**src/rtl/bit_slicer_fifo.sv**
```systemverilog
// bit_slicer_fifo: splits each accepted input flit into a data field and an
// address field and queues them in two independent output FIFOs.
//
// Ports:
//   clk, reset        single clock; asynchronous active-high reset
//   in_valid/in_ready input flit handshake; in_data carries address and data
//   data_valid/ready  data FIFO head handshake; data_out is the head entry
//   addr_valid/ready  address FIFO head handshake; addr_out is the head entry
//   flit_count        flits accepted since reset (16-bit, wraps)
//
// bit_slicer_fifo_buf is the per-field storage: a DEPTH-entry ring buffer
// with one extra pointer bit to tell full from empty.

module bit_slicer_fifo_buf #(
  parameter int WIDTH = 8,
  parameter int DEPTH = 2
) (
  input  logic             clk,
  input  logic             reset,
  input  logic             push,
  input  logic [WIDTH-1:0] wdata,
  input  logic             pop,
  output logic             full,
  output logic             empty,
  output logic [WIDTH-1:0] rdata
);
  localparam int PW = $clog2(DEPTH);

  typedef logic [PW:0] ptr_t;

  ptr_t             wr_ptr;
  ptr_t             rd_ptr;
  logic [WIDTH-1:0] mem [DEPTH];

  always_ff @(posedge clk or posedge reset) begin
    if (reset) begin
      wr_ptr <= '0;
      rd_ptr <= '0;
    end else begin
      if (push) wr_ptr <= wr_ptr + ptr_t'(1);
      if (pop)  rd_ptr <= rd_ptr + ptr_t'(1);
    end
  end

  // Storage needs no reset: the pointers alone decide what is visible.
  always_ff @(posedge clk) begin
    if (push) mem[wr_ptr[PW-1:0]] <= wdata;
  end

  assign empty = (wr_ptr == rd_ptr);
  assign full  = (wr_ptr[PW] != rd_ptr[PW]) && (wr_ptr[PW-1:0] == rd_ptr[PW-1:0]);
  assign rdata = mem[rd_ptr[PW-1:0]];
endmodule

module bit_slicer_fifo #(
  parameter int DATA_W      = 7,
  parameter int ADDR_W      = 4,
  parameter int DEPTH       = 2,
  parameter int ADDR_AT_LSB = 1,
  localparam int IN_W       = DATA_W + ADDR_W
) (
  input  logic              clk,
  input  logic              reset,
  input  logic              in_valid,
  output logic              in_ready,
  input  logic [IN_W-1:0]   in_data,
  output logic              data_valid,
  input  logic              data_ready,
  output logic [DATA_W-1:0] data_out,
  output logic              addr_valid,
  input  logic              addr_ready,
  output logic [ADDR_W-1:0] addr_out,
  output logic [15:0]       flit_count
);
  logic              run;
  logic              accept;
  logic              data_full;
  logic              data_empty;
  logic              addr_full;
  logic              addr_empty;
  logic              data_pop;
  logic              addr_pop;
  logic [DATA_W-1:0] data_field;
  logic [ADDR_W-1:0] addr_field;

  generate
    if (ADDR_AT_LSB != 0) begin : g_addr_lsb
      assign addr_field = in_data[ADDR_W-1:0];
      assign data_field = in_data[IN_W-1:ADDR_W];
    end else begin : g_addr_msb
      assign addr_field = in_data[IN_W-1:DATA_W];
      assign data_field = in_data[DATA_W-1:0];
    end
  endgenerate

  // Held low through reset so in_ready stays 0 while the pointers are
  // forced clear; rises on the first edge after release.
  always_ff @(posedge clk or posedge reset) begin
    if (reset) run <= 1'b0;
    else       run <= 1'b1;
  end

  // Readiness uses only registered fullness: a pop in the same cycle does
  // not open a slot for this cycle's flit.
  assign in_ready   = run && !data_full && !addr_full;
  assign accept     = in_valid && in_ready;
  assign data_valid = !data_empty;
  assign addr_valid = !addr_empty;
  assign data_pop   = data_valid && data_ready;
  assign addr_pop   = addr_valid && addr_ready;

  always_ff @(posedge clk or posedge reset) begin
    if (reset)       flit_count <= '0;
    else if (accept) flit_count <= flit_count + 16'd1;
  end

  bit_slicer_fifo_buf #(
    .WIDTH (DATA_W),
    .DEPTH (DEPTH)
  ) u_data_fifo (
    .clk   (clk),
    .reset (reset),
    .push  (accept),
    .wdata (data_field),
    .pop   (data_pop),
    .full  (data_full),
    .empty (data_empty),
    .rdata (data_out)
  );

  bit_slicer_fifo_buf #(
    .WIDTH (ADDR_W),
    .DEPTH (DEPTH)
  ) u_addr_fifo (
    .clk   (clk),
    .reset (reset),
    .push  (accept),
    .wdata (addr_field),
    .pop   (addr_pop),
    .full  (addr_full),
    .empty (addr_empty),
    .rdata (addr_out)
  );
endmodule

```
**config.mk**
```make
export PLATFORM = asap7
export DESIGN_NAME = bit_slicer_fifo
export DESIGN_NICKNAME = d
export VERILOG_FILES = /design/src/rtl/bit_slicer_fifo.sv
export SDC_FILE = /design/constraint.sdc
export NUM_CORES = 1
export LEC_CHECK = 0
export BUFFER_PORTS_ARGS = -buffer_cell BUFx2_ASAP7_75t_R
export CORE_ASPECT_RATIO = 2
export CORE_UTILIZATION = 56
export CORNER = BC
export DETAILED_ROUTE_END_ITERATION = 6
export GPL_TIMING_DRIVEN = 0
export MAX_ROUTING_LAYER = M5
export PLACE_DENSITY_LB_ADDON = 0.2
export REMOVE_ABC_BUFFERS = 1
export SETUP_SLACK_MARGIN = 2.0
export SYNTH_ARGS = -nofsm -noshare
export SYNTH_HDL_FRONTEND = slang
export SYNTH_HIERARCHICAL = 1
export SYNTH_MINIMUM_KEEP_SIZE = 0
export SYNTH_SLANG_ARGS = --single-unit
```
**constraint.sdc**
```tcl
# times in ps, capacitances in fF
create_clock -name clk -period 329 [get_ports clk]
set_input_delay 32.9 -clock clk [delete_from_list [all_inputs] [get_ports clk]]
set_output_delay 32.9 -clock clk [all_outputs]
set_load 0.5 [all_outputs]
```
* After elaboration in Yosys (flattened, before gate mapping)
Memory sizes are Yosys's and may differ from the RTL's.
Cells that the tools add are included.
** Word-level totals
- Bits in registers :: 25
- Bits in writable memories :: 22
- Bits of input ports :: 16
- Output and inout bits :: 30
- Word-level logic and storage cells :: 32
- Memories kept :: 2
** Cells by class
- $add $sub $neg :: 5
- Eq/ne operators :: 6
- Muxes and demuxes :: 2
- Reduce and logical (&&, ||, !) cells :: 11
** Memory list
- u_data_fifo.mem :: words 2, bits a word 7, read ports 1, clocked after memory_dff 0, write ports 1, RTL line 33 : logic [WIDTH-1:0] mem [DEPTH];
- u_addr_fifo.mem :: words 2, bits a word 4, read ports 1, clocked after memory_dff 0, write ports 1, RTL line 33
** Operators by type and width (count)
- $add A16 B1 Y16 const B :: 1
- $add A2 B1 Y2 const B :: 4
- $logic_and A1 B1 Y1 :: 7
- $eq A2 B2 Y1 :: 2
- $logic_not A1 Y1 :: 4
- $eq A1 B1 Y1 :: 2
- $mux W1 :: 2
- $ne A1 B1 Y1 :: 2

* Logic depth before layout (Yosys ltp)
Gate-level depths: netlist of the first run.
- Depth in word-level cells :: 8
- Depth in mapped cells :: 10

* Hierarchy
The synthesis of the first run kept the hierarchy.
** By module, submodules not included
- bit_slicer_fifo :: times used 1, cells each 79, area an instance 12.262 um^2
- bit_slicer_fifo_buf at u_data_fifo :: times used 1, cells each 87, area an instance 12.233 um^2
- bit_slicer_fifo_buf at u_addr_fifo :: times used 1, cells each 58, area an instance 8.427 um^2

* Worst setup path after synthesis of the first run
No wires, ideal clock.
- Path type :: reg2reg
- Start point :: register u_addr_fifo.wr_ptr[0]
- End point :: register flit_count[6]
- Setup time :: 15.2 ps
- Arrival :: 230.3 ps
- Setup slack :: 83.5 ps
- Stages on the path, launching flop included :: 8
- Buffers on the path :: 1
- Clock period less this slack :: 245.5 ps
- Path through :: DFFASRHQNx1 -> XNOR2x1 -> AND2x2 -> OR3x1 -> OR5x1 -> BUFx6f -> OR4x1 -> XNOR2x1
** On the way
- Cells in the longest elaborated chain, start to end :: 5
** RTL lines
- from (decl) :: RTL line 31 : ptr_t wr_ptr;
- from (signal assigned) :: RTL line 40 : if (push) wr_ptr <= wr_ptr + ptr_t'(1);
- $eq A1 B1 Y1 :: RTL line 51 : assign full = (wr_ptr[PW] != rd_ptr[PW]) && (wr_ptr[PW-1:0] == rd_ptr[PW-1:0]);
- $logic_and A1 B1 Y1 :: RTL line 51
- named net addr_full :: RTL line 79 : logic addr_full;
- $logic_not A1 Y1 :: RTL line 105 : assign in_ready = run && !data_full && !addr_full;
- $logic_and A1 B1 Y1 :: RTL line 105
- $logic_and A1 B1 Y1 :: RTL line 106 : assign accept = in_valid && in_ready;
- to (signal assigned) :: RTL line 114 : else if (accept) flit_count <= flit_count + 16'd1;
- to (decl) :: RTL line 73 : output logic [15:0] flit_count
The timed path passes the listed nets, and every way through them passes these cells.
A chain may end at the register's enable or synchronous reset.

* Worst setup path in the final report of the first run
- Start point :: register u_data_fifo.rd_ptr[0]
- End point :: register flit_count[11]
** On the way
- Cells in the longest elaborated chain, start to end :: 6
** RTL lines
- from (decl) :: RTL line 32 : ptr_t rd_ptr;
- from (signal assigned) :: RTL line 41 : if (pop) rd_ptr <= rd_ptr + ptr_t'(1);
- $eq A1 B1 Y1 :: RTL line 51
- $logic_and A1 B1 Y1 :: RTL line 51
- named net data_full :: RTL line 77 : logic data_full;
- $logic_not A1 Y1 :: RTL line 105
- $logic_and A1 B1 Y1 (2 in a row) :: RTL line 105
- $logic_and A1 B1 Y1 :: RTL line 106
The timed path passes the listed nets, and every way through them passes these cells.

==> out/results.ini, run 1 <==
[outcome]
status=finished, final reports clean

[yosys]
netlist_instances=224
ys.flop_type=DFFASRHQNx1
yosysSeqAreaShare=0.4827
synth.top_cells.by_area=DFFASRHQNx1 (29%), DFFHQNx1 (19%), XNOR2x2 (7.8%)
yosys.area.top_type_share=0.2879
synthArstFlopShare=0.5319
ys_types=26
syn-cell-area_um2=32.92
syn_area_per_cell_um2=0.1470
synth_common_cells=INVx1 (36), DFFASRHQNx1 (25), DFFHQNx1 (22), NAND2x1 (22), OA21x2 (22)
yosysMostFrequentCell=INVx1
yosysWarnings=34
yosysTopAreaCell=DFFASRHQNx1
ys_seq_elements=47

[setup_path]
critPathMaxFanout=17
startpoint_type=flop
end_kind=flop
crit_type=flop to flop
arrival_ps=345
crit_required_ps=357

[global_route]
grt_first_pass_wirelength_um=843
gr-total-overflow=0
grt_max_degree=19
grt_pass1_vias=1940
gr-usage-all-layers=0.08837

[clock_tree]
cts.clk_slew.worst_paths_ps=31
cts_max_level=2
clock_latency_ps=41
cts_tree=done
root_buffer=BUFx2
clkSinkCount=47
cts_made_buffers=5
clock_path_buffers=2

[layout]
area_growth_pct=19.18
post-route-util=0.6970
drive_gt1_frac=0.3857
diodes=0
nets=308

[floorplan]
die-height_um=12.84
dieArea_um2=95.30
ios=46
start_util=0.5848
core_area_um2=56.29
row_count=39
die_w_um=7.421

[sta]
skew_ps=4.171
relSlewSlack=0.6525
fmax_mhz=3154
min_period_over_period=0.9636
setup_tns_ps=0
final-hold-violation-count=0
drv_slew=0
worst_pin_slew_ps=111.2
period_minus_slack_ps=317.0
rsz0062_at_grt=false
setup_violations=0

[detailed_routing]
via_per_inst=5.216
postRouteAntennaNets=0
wl_per_cell_um=1.334
routed_wl_um=495
drt_iter0_markers=47
drt_pass1_iterations=4
vias=1935
remaining_drc_errors=0

[placement]
gp_routability_congestion=0.5639
place_hpwl_um=386.2
io_buffer_count=45

[power_and_ir_drop]
p_leak_nw=20.80
powerDensity_mw_per_mm2=27840
ir_drop_v=0.01034

[worst_hold_path]
hp-class=input pin to asynchronous set/reset pin

[job]
drv_cap=0

==> layer usage <==
layer	wire, um	global-route usage	part of all wire	vias to the layer above
M6	0	-	0	0
M7	0	-	0	-
M5	22	0.03011	0.044	0
M2	165	0.1239	0.33	1029
M4	26	0.02020	0.053	32
M1	-	-	-	795
M3	280	0.1546	0.57	79
==> registers in the layout, summed over array words and instances (netlist names) <==
register / cells
u_addr_fifo/mem: 8
u_data_fifo/mem: 14
run: 1
u_addr_fifo/rd_ptr: 2
u_data_fifo/rd_ptr: 2
u_addr_fifo/wr_ptr: 2
flit_count: 16
u_data_fifo/wr_ptr: 2
==> worst max-delay path: stages (launching register included) <==
cell and delay (ps):
DFFASRHQNx1 90, XNOR2x2 38, AND2x2 16, OR3x1 30, OR5x1 65, OR5x1 40, XNOR2x2 22
==> metrics by stage <==
step / cell area [um2] / setup WS (ps) / std cells / total power [mW] / hold WS [ps]
3_3_place_gp: 38.42 / 10.61 / 362 / 0.9905 / 41.70
3_5_place_dp: 38.42 / 11.78 / 362 / 0.9970 / 42.20
6_report: 39.23 / 11.99 / 371 / 1.092 / 2.144
2_1_floorplan: 32.86 / 36.30 / 239 / 0.8712 / 28.16
4_1_cts: 39.18 / 12.54 / 371 / 1.101 / 1.862
5_1_grt: 39.23 / 4.430 / 371 / 1.134 / 0.6865
==> power by group <==
group	leakage, nW	switching, mW	internal [mW]
combinational	14.1	0.193	0.327
clock	0.462	0.0676	0.0400
sequential	6.27	0.104	0.361
==> logic make-up (layout without fill, tap and decap cells) <==
| logic type | after synthesis | count (layout) | share of synthesized area |
|---|---|---|---|
| simple gates | 65 | 65 | 0.1856 |
| flops | 47 | 47 | 0.4827 |
| buf+inv | 46 | 92 | 0.08459 |
| compound gates | 36 | 36 | 0.1081 |
| xor+xnor | 27 | 27 | 0.1351 |
| other cells | 3 | 26 | 0.003986 |
==> final cells by class <==
cell class / count / area (um2)
flip-flops and latches: 47 / 15.89
clock inverters: 1 / 0.07290
inverters: 38 / 1.720
multi-input cells: 128 / 14.17
well taps: 78 / 2.274
repair buffers: 46 / 3.353
clock buffers: 7 / 0.6124
tie cells: 26 / 1.137
fillers: 324 / 17.06
==> worst paths after layout <==
path / start / to / slack, ps / depth (start not counted)
worst max-delay path: u_data_fifo/rd_ptr[0]$_DFFE_PP0P_ / flit_count[11]$_DFFE_PP0P_ / 12 / 6
worst min-delay path: reset / u_data_fifo/rd_ptr[1]$_DFFE_PP0P_ / 2 / 3
worst max register to register: u_data_fifo/rd_ptr[0]$_DFFE_PP0P_ / flit_count[11]$_DFFE_PP0P_ / 12 / 6
worst min register to register: flit_count[15]$_DFFE_PP0P_ / flit_count[15]$_DFFE_PP0P_ / 42 / 2
max in group asynchronous: reset / flit_count[5]$_DFFE_PP0P_ / 280 / 3
min in group clk: in_data[6] / u_data_fifo/mem[0][2]$_DFFE_PP_ / 5 / 2
==> placed cells by master (no fill, tap or decap), types with 5 or more instances in the layout <==
cell type	count
OA21x2	22
TIEHIx1	26
INVx1	36
AND2x2	11
OR4x1	5
AND3x1	11
OR3x1	7
NAND2x1	22
BUFx2	52
DFFASRHQNx1	25
XNOR2x2	16
XNOR2x1	7
AO21x1	11
DFFHQNx1	22
==> what timing repair did <==
action | CTS | global route
endpoints found under the hold margin | 8 | 0
resized for setup | 0 | 1
hold buffers | 1 | 0
setup buffers | 0 | 0
setup endpoints to repair | 0 | 4
Power figures use the tool's default switching activity.
==> run 2, diff against run 1 <==
--- a/config.mk
+++ b/config.mk
@@ -6,8 +6,10 @@
 export NUM_CORES = 1
 export LEC_CHECK = 0
 export BUFFER_PORTS_ARGS = -buffer_cell BUFx2_ASAP7_75t_R
+export CELL_PAD_IN_SITES_DETAIL_PLACEMENT = 1
+export CELL_PAD_IN_SITES_GLOBAL_PLACEMENT = 2
 export CORE_ASPECT_RATIO = 2
-export CORE_UTILIZATION = 56
+export CORE_UTILIZATION = 37
 export CORNER = BC
 export DETAILED_ROUTE_END_ITERATION = 6
 export GPL_TIMING_DRIVEN = 0
==> run 2 against run 1 <==
  * Via count rose by 0.16%
  * Clock skew decreased by 1.1 ps
  * Global-route usage is 1.7 points lower
  * Flip-flop and latch count unchanged
  * Critical path depth unchanged
  * Worst setup slack gained 0.36 ps
  * First-iteration DRC count decreased by 68%
  * Count of clock-buffer cells in the layout did not move
  * Hold slack better by 0.13 ps
  * Register-to-register slack hardly changed
  * Total power increased by 0.98%
==> out/results.ini, run 2 (synthesized netlist as in run 1, its figures left out) <==
[clock_tree]
clock_latency_ps=43
cts_max_level=2
root_buffer=BUFx4
clock_path_buffers=2
cts.clk_slew.worst_paths_ps=20
cts_tree=done
cts_made_buffers=5
cts_setup_buffers=0
clkSinkCount=47

[setup_path]
worst-path-buf-inv=0
critical_path.top_delay_family=simple AND/OR/NAND/NOR gates
critPathMaxStageDelay_ps=89
crit_type=flop to flop
reg2reg_to=flit_count[11]$_DFFE_PP0P_
regToRegSetupSlack_ps=12
crit_slowest_cell=DFFASRHQNx1
critPathMaxFanout=17
end_kind=flop
arrival_ps=348
path_cells=XNOR2x2 > AND2x2 > OR3x1 > OR5x1 > OR5x1 > XNOR2x2
startpoint_type=flop
r2r-start=u_data_fifo/rd_ptr[0]$_DFFE_PP0P_
crit_required_ps=360
reg2reg_depth=6

[sta]
relSlewSlack=0.6468
drv_slew=0
min_period_over_period=0.9625
final-hold-violation-count=0
period_minus_slack_ps=316.7
rsz0062_at_grt=false
setup_violations=0
setup_tns_ps=0
worst_pin_slew_ps=113.0
fmax_mhz=3158
skew_ps=3.068

[floorplan]
ios=46
die-height_um=15.34
start_util=0.3747
core_area_um2=87.87
die_w_um=8.669
dieArea_um2=133.0
row_count=49

[detailed_routing]
remaining_drc_errors=0
wl_per_cell_um=1.404
vias=1938
routed_wl_um=549
via_per_inst=4.957
drt_pass1_iterations=3
postRouteAntennaNets=0
drt_iter0_markers=15

[layout]
area_growth_pct=21.17
top_register=flit_count
layout_commonest_cell=BUFx2
diodes=0
largest_reg_flops=16
post-route-util=0.4540
final_cell_mix=BUFx2 (47), INVx1 (36), TIEHIx1 (26)
fillers=605
nets=308
drive_gt1_frac=0.3857

[placement]
io_buffer_count=45
place_hpwl_um=422
gp_routability_congestion=0.5655

[job]
drv_cap=0

[global_route]
gr-usage-all-layers=0.07110
grt_max_degree=19
grt_first_pass_wirelength_um=926
grt_pass1_vias=2049
gr-total-overflow=0

[worst_hold_path]
hp-class=input pin to asynchronous set/reset pin

[power_and_ir_drop]
p_leak_nw=20.88
ir_drop_v=0.004036
powerDensity_mw_per_mm2=27650

[outcome]
status=finished, final reports clean

==> run 2: tightest hold or removal path: stages <==
cell   delay [ps]
BUFx2          11
BUFx2          14
INVx1          13
==> run 2: worst max-delay path by stage <==
stage | from | end | cells after the start
global route | u_data_fifo/rd_ptr[0]$_DFFE_PP0P_ | flit_count[11]$_DFFE_PP0P_ | 6
global placement | u_data_fifo/rd_ptr[0]$_DFFE_PP0P_ | u_data_fifo/mem[0][5]$_DFFE_PP_ | 7
floorplan | u_data_fifo/rd_ptr[0]$_DFFE_PP0P_ | flit_count[11]$_DFFE_PP0P_ | 6
detailed placement | u_data_fifo/rd_ptr[0]$_DFFE_PP0P_ | u_data_fifo/mem[0][5]$_DFFE_PP_ | 7
CTS | u_data_fifo/rd_ptr[0]$_DFFE_PP0P_ | u_data_fifo/mem[0][5]$_DFFE_PP_ | 7
finish | u_data_fifo/rd_ptr[0]$_DFFE_PP0P_ | flit_count[11]$_DFFE_PP0P_ | 6
==> run 2: through the flow <==
step                power [mW]  hold WS [ps]  std cells  setup WS, ps  area (um2)
floorplan               0.8712         28.16        239         36.30       32.86
global placement        0.9954         41.84        382         7.081       39.00
detailed placement       1.000         42.19        382         6.218       39.00
CTS                      1.117         2.102        391         8.671       39.83
global route             1.150         1.781        391         3.100       39.89
finish                   1.103         2.270        391         12.35       39.89
==> run 2: where the power goes <==
group / internal, mW / switching (mW)
clock network: 0.0493 / 0.0679
logic: 0.327 / 0.193
registers: 0.362 / 0.104
total: 0.738 / 0.365
==> run 2: routing by layer <==
layer	routed length (um)	global-route usage
M2	213	0.1071
M3	285	0.1184
M4	23	0.01468
M5	27	0.02453
M6	0	-
M7	0	-
==> run 2: layout make-up <==
| cell class | instances | area (um2) | share of cell area |
|---|---|---|---|
| inverters | 38 | 1.720 | 0.04313 |
| repair buffers | 46 | 3.353 | 0.08406 |
| tie cells | 26 | 1.137 | 0.02851 |
| well taps | 98 | 2.858 | 0.07164 |
| flip-flops and latches | 47 | 15.89 | 0.3984 |
| clock inverters | 1 | 0.07290 | 0.001827 |
| multi-input cells | 128 | 14.17 | 0.3553 |
| clock buffers | 7 | 0.6853 | 0.01718 |
==> run 2: timing repair <==
action / 4_1_cts / 5_1_grt
setup endpoints to repair: 0 / 7
hold buffers: 1 / 0
gates resized for setup: 0 / 1
endpoints found under the hold margin: 8 / 0
==> run 3, diff against run 2 <==
--- a/config.mk
+++ b/config.mk
@@ -9,7 +9,8 @@
 export CELL_PAD_IN_SITES_DETAIL_PLACEMENT = 1
 export CELL_PAD_IN_SITES_GLOBAL_PLACEMENT = 2
 export CORE_ASPECT_RATIO = 2
-export CORE_UTILIZATION = 37
+export CORE_MARGIN = 1.2
+export CORE_UTILIZATION = 35
 export CORNER = BC
 export DETAILED_ROUTE_END_ITERATION = 6
 export GPL_TIMING_DRIVEN = 0
@@ -17,6 +18,7 @@
 export PLACE_DENSITY_LB_ADDON = 0.2
 export REMOVE_ABC_BUFFERS = 1
 export SETUP_SLACK_MARGIN = 2.0
+export SLEW_MARGIN = 20
 export SYNTH_ARGS = -nofsm -noshare
 export SYNTH_HDL_FRONTEND = slang
 export SYNTH_HIERARCHICAL = 1
==> run 3 against run 2 <==
  * Wire length grew 6.4%
  * Cell area is the same
  * Cell count grew 0.51%
  * Maximum frequency shrank 0.77%
  * Largest power group unchanged
==> out/results.ini, run 3 (synthesized netlist as in run 1, its figures left out) <==
[setup_path]
regToRegSetupSlack_ps=10
startpoint=u_data_fifo/rd_ptr[0]$_DFFE_PP0P_
end_kind=flop
crit_required_ps=360
critPathMaxFanout=17
r2r-start=u_data_fifo/rd_ptr[0]$_DFFE_PP0P_
arrival_ps=350
crit_type=flop to flop
startpoint_type=flop

[placement]
gp_routability_congestion=0.5848
place_ws_ps=1.798
place_hpwl_um=444.6
io_buffer_count=45
dpl.cell_count=384

[global_route]
grt_pass1_vias=2143
gr-total-overflow=0
gr-usage-all-layers=0.06700
use_m3=0.1151
grt_max_degree=19
grt_util_m4=0.01699
grt-busiest-layer=M3
grt_first_pass_wirelength_um=990
use_m2=0.09314

[detailed_routing]
wl_per_cell_um=1.486
vias=1996
drt_pass1_iterations=2
postRouteAntennaNets=0
remaining_drc_errors=0
drt_iter0_markers=20
via_per_inst=5.079
routed_wl_um=584
wl_m3_um=311
m4_length_um=31
m2Wirelength_um=210

[sta]
min_period_over_period=0.9700
setup_violations=0
worst_slack_ps=9.880
fmax_mhz=3134
relSlewSlack=0.6328
final-hold-violation-count=0
period_minus_slack_ps=319.1
worst_pin_slew_ps=117.5
rsz0062_at_grt=true
holdWs_ps=3.302
skew_ps=3.039
drv_slew=0
setup_tns_ps=0

[clock_tree]
clkSinkCount=47
root_buffer=BUFx4
cts_max_level=2
cts.clk_slew.worst_paths_ps=21
cts_tree=done
clock_path_buffers=2
clock_latency_ps=43
cts_made_buffers=5

[layout]
final_cells=393
multiInputGateArea_um2=14.17
final_cell_mix=BUFx2 (47), INVx1 (37), TIEHIx1 (26)
fillers=604
top_register=flit_count
ff_latch_area_um2=15.89
drive_gt1_frac=0.3823
layout_commonest_cell=BUFx2
largest_reg_flops=16
nets=308
area_growth_pct=21.17
diodes=0

[floorplan]
ios=46
core_area_um2=91.85
row_count=50
die-height_um=16.11
start_util=0.3584
die_w_um=9.257
dieArea_um2=149.2

[power_and_ir_drop]
p_leak_nw=20.82
ir_drop_v=0.003741
total_power_mw=1.100
powerDensity_mw_per_mm2=27570

[job]
drv_cap=0

[outcome]
status=finished, final reports clean

[worst_hold_path]
hp-class=input pin to flop
worstHoldStart=in_data[10]

==> run 3: through the flow <==
step | area (um2) | util
after detailed placement | 39.06 | 0.4252
after floorplan | 32.86 | -
after global placement | 39.06 | 0.4252
after global routing | 39.89 | 0.4343
after CTS | 39.83 | 0.4337
final | 39.89 | 0.4343
==> run 3: metal layers <==
layer	up-vias	part of all wire
M1	792	-
M2	1102	0.36
M3	75	0.53
M4	27	0.053
M5	0	0.051
M6	0	0
M7	-	0
==> run 3: area by class of cell <==
type | count | area share
sequential | 47 | 0.3984
multi-input combinational | 128 | 0.3553
timing repair buffer | 46 | 0.08406
tap | 100 | 0.07310
inverter | 38 | 0.04313
tie | 26 | 0.02851
clock buffer | 6 | 0.01462
clock inverter | 2 | 0.002924
==> run 3: report_power, final <==
part | total (mW) | internal, mW | switching, mW | leakage [nW]
sequential | 0.467 | 0.362 | 0.105 | 6.27
clock | 0.111 | 0.0429 | 0.0686 | 0.489
combinational | 0.521 | 0.327 | 0.194 | 14.1
total | 1.10 | 0.732 | 0.368 | 20.8
==> run 3: worst paths after layout <==
| check | endpoint | cells after the start |
|---|---|---|
| max | flit_count[11]$_DFFE_PP0P_ | 6 |
| min | u_data_fifo/mem[0][6]$_DFFE_PP_ | 2 |
| max reg2reg | flit_count[11]$_DFFE_PP0P_ | 6 |
| min reg2reg | flit_count[15]$_DFFE_PP0P_ | 2 |
| max in group asynchronous | flit_count[12]$_DFFE_PP0P_ | 3 |
| min in group asynchronous | u_data_fifo/rd_ptr[1]$_DFFE_PP0P_ | 3 |
==> run 3: worst max-delay path, cell delays in order, from the launching register on <==
cell	delay (ps)
DFFASRHQNx1	89
XNOR2x2	38
AND2x2	16
OR3x1	30
OR5x1	66
OR5x1	41
XNOR2x2	22
==> run 3: what timing repair did <==
item,CTS,global route
setup endpoints to repair,0,12
endpoints found under the hold margin,8,0
gates resized for setup,0,1
setup buffers,0,0
hold buffers,1,0
